`src/rtl/add_sub_serial.sv`:
```
// Bit-serial adder/subtractor: one result bit per clock, LSB first, result
// and carry-out are published together with a one-cycle done pulse.
//
// state | meaning
// IDLE  | waiting for start; s/cout hold the last result
// RUN   | shifting one operand bit per edge through the full adder
module add_sub_serial #(
  parameter int WIDTH = 4
) (
  input  logic             clk,
  input  logic             rst,
  input  logic             start,
  input  logic [WIDTH-1:0] a,
  input  logic [WIDTH-1:0] b,
  input  logic             sel,
  output logic [WIDTH-1:0] s,
  output logic             cout,
  output logic             busy,
  output logic             done
);

  localparam int CW = (WIDTH > 1) ? $clog2(WIDTH) : 1;
  localparam logic [CW-1:0] LAST = CW'(WIDTH - 1);

  typedef enum logic {IDLE, RUN} state_t;

  state_t           state_q, state_d;
  logic [CW-1:0]    cnt_q, cnt_d;
  logic [WIDTH-1:0] a_q, a_d;
  logic [WIDTH-1:0] b_q, b_d;
  logic [WIDTH-1:0] sh_q, sh_d;
  logic [WIDTH-1:0] s_q, s_d;
  logic             c_q, c_d;
  logic             cout_q, cout_d;
  logic             done_q, done_d;

  logic             sum_bit;
  logic             carry_bit;

  always_ff @(posedge clk) begin
    if (rst) begin
      state_q <= IDLE;
      cnt_q   <= '0;
      a_q     <= '0;
      b_q     <= '0;
      sh_q    <= '0;
      s_q     <= '0;
      c_q     <= 1'b0;
      cout_q  <= 1'b0;
      done_q  <= 1'b0;
    end else begin
      state_q <= state_d;
      cnt_q   <= cnt_d;
      a_q     <= a_d;
      b_q     <= b_d;
      sh_q    <= sh_d;
      s_q     <= s_d;
      c_q     <= c_d;
      cout_q  <= cout_d;
      done_q  <= done_d;
    end
  end

  // b_q already holds ~b for subtract; carry seeded with sel supplies the +1
  assign sum_bit   = a_q[0] ^ b_q[0] ^ c_q;
  assign carry_bit = (a_q[0] & b_q[0]) | (a_q[0] & c_q) | (b_q[0] & c_q);

  always_comb begin
    state_d = state_q;
    cnt_d   = cnt_q;
    a_d     = a_q;
    b_d     = b_q;
    sh_d    = sh_q;
    s_d     = s_q;
    c_d     = c_q;
    cout_d  = cout_q;
    done_d  = 1'b0;

    unique case (state_q)
      IDLE: begin
        if (start) begin
          a_d     = a;
          b_d     = sel ? ~b : b;
          c_d     = sel;
          cnt_d   = '0;
          state_d = RUN;
        end
      end
      RUN: begin
        a_d   = a_q >> 1;
        b_d   = b_q >> 1;
        c_d   = carry_bit;
        sh_d  = {sum_bit, sh_q[WIDTH-1:1]};
        cnt_d = cnt_q + CW'(1);
        if (cnt_q == LAST) begin
          s_d     = {sum_bit, sh_q[WIDTH-1:1]};
          cout_d  = carry_bit;
          done_d  = 1'b1;
          state_d = IDLE;
        end
      end
      default: state_d = IDLE;
    endcase
  end

  assign s    = s_q;
  assign cout = cout_q;
  assign done = done_q;
  assign busy = (state_q == RUN);

endmodule

```
`config.mk`:
```
export PLATFORM = ihp-sg13g2
export DESIGN_NAME = add_sub_serial
export DESIGN_NICKNAME = d
export VERILOG_FILES = /design/src/rtl/add_sub_serial.sv
export SDC_FILE = /design/constraint.sdc
export NUM_CORES = 1
export LEC_CHECK = 0
export BUFFER_PORTS_ARGS = -buffer_cell sg13g2_buf_2
export CAP_MARGIN = 10
export CORE_AREA = 24 24 87 90
export CTS_CLUSTER_SIZE = 7
export DETAILED_ROUTE_END_ITERATION = 8
export DIE_AREA = 0 0 111 114
export HOLD_SLACK_MARGIN = 0.06
export PLACE_DENSITY_LB_ADDON = 0.2
export SETUP_SLACK_MARGIN = 0.3
export SKIP_CTS_REPAIR_TIMING = 1
export SYNTH_ARGS = -nofsm -noshare
export SYNTH_HDL_FRONTEND = slang
export SYNTH_SLANG_ARGS = --single-unit
```
`constraint.sdc`:
```
create_clock -name clk -period 1 [get_ports clk]
set_clock_uncertainty 0.05 [all_clocks]
set_input_delay 0.15 -clock clk [delete_from_list [all_inputs] [get_ports clk]]
set_output_delay 0.15 -clock clk [all_outputs]
set_load 0.02 [all_outputs]
```
==> impl_results.md, run 1 <==
- # rows: 16
- Initial Utilization: between 40% and 50%
- Nature of the critical path startpoint: flip-flop
- Worst EP arrival: 0.84 ns
- Non-Filler Cell Area, Final: roughly 2500 µm²
- Max Clock Freq: roughly 1200 MHz
- Core ar.: ~3800 µm²
- Pwr/cell area: 652.3 nW/µm²
- Critical path buffer and inverter count: 2
- Later-pin clock latency in the skew report: around 0.20 ns
- First drt pass iteration count: 4
- Pins over their fanout limit: 0
- H-tree levels: 2
- Required arrival time at the worst endpoint: 1.03 ns
- Via count: between 800 and 900
- Overall die width: 111 µm
- Utilization of the core after routing: 66.46%
- First-pass GRT wire length: between 4000 and 5000 µm
- Drt total wl: 3236 µm
- Post-route ant nets: 0
- Worst-path clk slew: 0.07 ns
- Placed Cells: ~150
- Top cell family by delay on the critical path: flip-flops
- Total inserted antenna cells: 0
- Class of the tightest hold or removal check: primary input to flip-flop
- Total grt overflow: 0
- Setup repair after global routing missed its margin: yes
- Critical path depth: 5
- Final count of pins violating max slew: 0
- Result of the run: complete, no violations
- Design Power: approximately 1.6 mW
- Routed wire length per instance: around 19 µm
- Worst reg2reg path startpoint: cnt_q[0]
- Worst setup path startpoint: cnt_q[0]
- Post-Syn Area per Cell: roughly 18 µm²
- Worst setup endpoint: s[0]
- Crit path cell chain: nand3_1 -> buf_1 -> buf_2 -> nand3_1 -> o21ai_1
- Classification of the worst setup path: flip-flop to flip-flop
- CTS tree: built
- Number of different library cells in the post-synthesis netlist: 21
- Final count of hold timing violations: 0
- Vias in the first global route: 838
- Delay of the slowest critical-path stage: approximately 0.22 ns
- Leakage Power: just under 100 nW
- Final setup violation count: 0
- Worst slew margin: 95.01%
- Yosys synthesis warning count: 1
- Post-Route Setup TNS: 0 ns
- Max Cap Violations: 0
- Area delta synth->final: 35.64%
- Period Utilization, post-route: about four fifths
- GP Congestion: between 0.4 and 0.5
- Port buffer count: 18
- Cell count of the worst reg-to-reg path: 5
- Transition time at the pin with the least slew margin: 0.1251 ns
- Share of cells above drive strength 1: about 27%
- Root buffer cell: buf_2
- R2R Setup Slk: roughly 0.19 ns
- DRC violation count after routing: 0
- Clock net sink count: 21
- Maximum number of pins on one net before global-route repair: 9
- Peak supply drop: ~3.1 mV
- Worst setup slack after layout: ~0.19 ns
- CTS buffer count: 5
- DR iter-0 viols: 44
- Gate count after technology mapping: around 110
- Shortest clock period the worst path allows after layout: about 0.8 ns
- Via density per instance: ~5
- Instance area at placement: 2195 µm²
- Net count of the finished layout: 179
- Kind of capture point of the worst setup path: flip-flop
- Reg-to-Reg End: s[0]
- Top fanout value on the critical path: 6
- Most frequent cell on the critical path: nand3_1
- HPWL after detailed placement: 2302 µm
- Antenna violations before repair: 0
- Share of synthesized area occupied by flip-flops and latches: 55.21%
- Number of I/O pins: 19
- Post-Synthesis Cell Area: around 1900 µm²
- Final cell count without fillers: ~170
- Slowest CP cell: dfrbpq_2
- Gr usage total: between 3 and 4%
- Die Ht: roughly 110 µm
- Hold WS: around 0.13 ns
- Worst slack at placement: 0.1924 ns
- Overall die area: between 10,000 and 15,000 µm²
- Tap Count: 0
- FF+latch count, synth: 21
- CTS Buffer Depth: 2
state kept, by name, summed over array words and instances, names as in the netlist:
| name | count |
|---|---|
| busy | 1 |
| cnt_q | 2 |
| sh_q | 3 |
| c_q | 1 |
| cout | 1 |
| s | 4 |
| b_q | 4 |
| a_q | 4 |
| done | 1 |
cell families (layout without fill, tap and decap cells):
| family | after synthesis | after routing | synth area share (%) |
|---|---|---|---|
| other | 1 | 21 | 0.3895 |
| xor gates and xnor gates | 6 | 6 | 4.674 |
| muxes | 5 | 5 | 4.869 |
| DFF | 21 | 21 | 55.21 |
| and+or+nand+nor | 39 | 39 | 18.70 |
| buffers and inverters | 11 | 53 | 4.187 |
| AOI/OAI and AO/OA | 23 | 23 | 11.98 |
metal layers:
| metal | wire length (µm) | global-route usage (%) | share of wire [%] |
|---|---|---|---|
| Metal3 | 1332 | 5.598 | 41 |
| Metal2 | 1824 | 8.716 | 56 |
| Metal4 | 80 | 0 | 2.5 |
| Metal5 | 0 | 0 | 0 |
worst min path at each step:
| stage | from | end | cells after the start |
|---|---|---|---|
| 2_1_floorplan | sh_q[1] | s[0] | 2 |
| 3_3_place_gp | s[2] | s[2] | 2 |
| 3_5_place_dp | cout | cout | 2 |
| 4_1_cts | rst | sh_q[2] | 2 |
| 5_1_grt | rst | a_q[3] | 3 |
| 6_report | rst | a_q[3] | 3 |
power breakdown:
group,internal (mW),total (mW),switching [mW]
logic,0.0855,0.163,0.0772
registers,1.18,1.20,0.0183
clock network,0.109,0.290,0.181
total,1.37,1.65,0.277
cells in the mapped netlist:
| library cell | n | area share [%] |
|---|---|---|
| dfrbpq_1 | 21 | 55 |
| nor2_1 | 11 | 4.3 |
| o21ai_1 | 10 | 4.9 |
| a21oi_1 | 9 | 4.4 |
| nand3_1 | 7 | 3.4 |
| nand2b_1 | 6 | 2.9 |
| inv_1 | 5 | 1.5 |
| mux2_1 | 5 | 4.9 |
| nand2_1 | 5 | 1.9 |
| xnor2_1 | 5 | 3.9 |
| a21o_1 | 4 | 2.7 |
| buf_2 | 4 | 1.9 |
| and3_1 | 3 | 2.0 |
| and2_1 | 2 | 0.97 |
| buf_1 | 2 | 0.78 |
| nand3b_1 | 2 | 1.4 |
| nand2b_2 | 1 | 0.78 |
| nor2b_1 | 1 | 0.49 |
| or2_1 | 1 | 0.49 |
| tiehi | 1 | 0.39 |
| xor2_1 | 1 | 0.78 |
cell type report:
| type | count | area [µm²] |
|---|---|---|
| repair buffers | 40 | 466.3 |
| multi-input cells | 73 | 769.3 |
| tie cells | 21 | 152.4 |
| flip-flops and latches | 21 | 1047 |
| fillers | 187 | 1276 |
| clock buffers | 5 | 45.36 |
| inverters | 5 | 30.84 |
| clock inverters | 3 | 16.33 |
placed cells by master, fill, tap and decap left out, types with 4 or more instances in the layout:
cell type / n
a21o_1: 4
a21oi_1: 8
buf_1: 17
buf_2: 17
buf_8: 8
dfrbpq_1: 11
dfrbpq_2: 10
inv_1: 6
mux2_1: 5
nand2_1: 5
nand2b_1: 6
nand3_1: 7
nor2_1: 8
o21ai_1: 10
tiehi: 21
xnor2_1: 5
worst register-to-register path, stage by stage (launching register included):
cell      delay, ns
dfrbpq_2       0.22
nand3_1        0.11
buf_1          0.09
buf_2          0.10
nand3_1        0.06
o21ai_1        0.06
Power figures use the tool's default switching activity.
==> run 2, diff against run 1 <==
clock period = 0.8 ns   (was 1 ns; I/O delays follow)
==> impl_results.md, run 2 (same netlist as run 1, synthesis figures left out) <==
- Crit path cell chain: nand3_1 -> nand2b_2 -> o21ai_1
- Area delta synth->final: 33.69%
- Commonest cells after routing, fill and taps aside: tiehi (21), buf_2 (19), dfrbpq_1 (13), buf_1 (12)
- CTS buffer count: 5
- Net count of the finished layout: between 150 and 200
- Leakage Power: approximately 98 nW
- Later-pin clock latency in the skew report: between 0.15 and 0.2 ns
- Overall die width: between 100 and 150 µm
- Clock net sink count: 21
- Top fanout value on the critical path: 6
- GP Congestion: approximately 0.5
- Root buffer cell: buf_2
- Nature of the critical path startpoint: flip-flop
- Classification of the worst setup path: flip-flop to flip-flop
- Number of I/O pins: 19
- R2R Setup Slk: approximately 0.032 ns
- Peak supply drop: around 6.9 mV
- Post-Route Setup TNS: 0 ns
- Non-Filler Cell Area, Final: approximately 2500 µm²
- Overall die area: 12,650 µm²
- Sink of the worst hold path: sh_q[1]
- Pins over their fanout limit: 0
- Delay of the slowest critical-path stage: roughly 0.21 ns
- Period Utilization, post-route: 96.05%
- Max Clock Freq: ~1300 MHz
- Worst Hold Path Cells: 3
- Share of cells above drive strength 1: 24.39%
- Core ar.: roughly 3800 µm²
- Final count of pins violating max slew: 0
- Routed wire length per instance: 18.34 µm
- Final-layout fill cell count: about 190
- Transition time at the pin with the least slew margin: 0.1514 ns
- Max Cap Violations: 0
- Critical path buffer and inverter count: 0
- Reg-to-Reg End: s[3]
- Total grt overflow: 0
- Cell count of the worst reg-to-reg path: 3
- Die Ht: about 110 µm
- Total inserted antenna cells: 0
- Instance area at placement: between 2000 and 2500 µm²
- DR iter-0 viols: 20
- First drt pass iteration count: 4
- Initial Utilization: between 40% and 50%
- Worst reg2reg path startpoint: cnt_q[0]
- Worst slew margin: 93.96%
- First-pass GRT wire length: 4665 µm
- Top cell family by delay on the critical path: simple AND/OR/NAND/NOR gates
- Drt total wl: 3008 µm
- Setup repair after global routing missed its margin: yes
- Gr usage total: roughly 3.4%
- Required arrival time at the worst endpoint: a little over 0.8 ns
- DRC violation count after routing: 0
- Slowest CP cell: dfrbpq_2
- H-tree levels: 2
- Final setup violation count: 0
- Most common cell after layout, fill and taps aside: tiehi
- Kind of capture point of the worst setup path: flip-flop
- Hold WS: around 0.12 ns
- Result of the run: complete, no violations
- Worst EP arrival: between 0.7 and 0.8 ns
- Via density per instance: 5.012
- Vias in the first global route: 826
- Via count: between 800 and 900
- Port buffer count: 18
- Maximum number of pins on one net before global-route repair: 9
- CTS tree: built
- Worst-path clk slew: 0.06 ns
- Post-route ant nets: 0
- # rows: 16
- CTS Buffer Depth: 2
- Pwr/cell area: roughly 820 nW/µm²
- Final count of hold timing violations: 0
- Shortest clock period the worst path allows after layout: roughly 0.77 ns
- Class of the tightest hold or removal check: primary input to flip-flop
- Antenna violations before repair: 0
- Tap Count: 0
- Worst hold start: rst
- HPWL after detailed placement: roughly 2300 µm
run 2: cell count changes in the layout (fill, tap and decap cells not counted), moves of 2 or more:
cell	previous run	this run
buf_4	2	0
buf_8	8	10
dfrbpq_2	10	8
inv_2	2	0
buf_1	17	12
buf_2	17	19
inv_1	6	8
dfrbpq_1	11	13
run 2: power breakdown:
group	switching, mW	internal, mW
clock	0.220	0.136
sequential	0.0218	1.47
combinational	0.0938	0.109
total	0.336	1.71
run 2: worst max-delay path by stage:
stage	startpoint	endpoint	slack [ns]	cells past startpoint
final	cnt_q[0]	s[3]	0.03	3
after global routing	busy	b_q[2]	-0.04	4
after CTS	busy	busy	-0.02	2
after detailed placement	cnt_q[0]	s[3]	0.01	3
after global placement	rst	s[0]	0.04	5
after floorplan	busy	cout	-0.03	3
run 2: per-layer routing:
layer / global-route usage (%) / up-vias / wire length [µm]
Metal5: 0 / - / 0
Metal4: 0 / 0 / 75
Metal3: 5.399 / 15 / 1299
Metal2: 8.716 / 348 / 1634
Metal1: - / 459 / -
run 2: cell type report:
cell class	instances	area, µm²	area share (%)
repair buffers	36	450.0	18.06
multi-input cells	73	756.6	30.37
flip-flops and latches	21	1043	41.88
inverters	5	27.22	1.092
clock inverters	3	16.33	0.6555
tie cells	21	152.4	6.118
clock buffers	5	45.36	1.821
run 2: worst reg2reg max path, stage by stage (launching register included):
cell,delay [ns]
dfrbpq_2,0.21
nand3_1,0.10
nand2b_2,0.17
o21ai_1,0.11
run 2: per-stage QoR:
step	std cells	utilization, %	setup slack [ns]	power, mW
after floorplan	126	-	-0.03409	1.643
after global placement	147	58.54	0.03977	1.690
after detailed placement	147	58.54	0.01463	1.696
after CTS	155	60.16	-0.01599	2.042
after global routing	164	65.51	-0.03896	2.122
final	164	65.51	0.03159	2.050
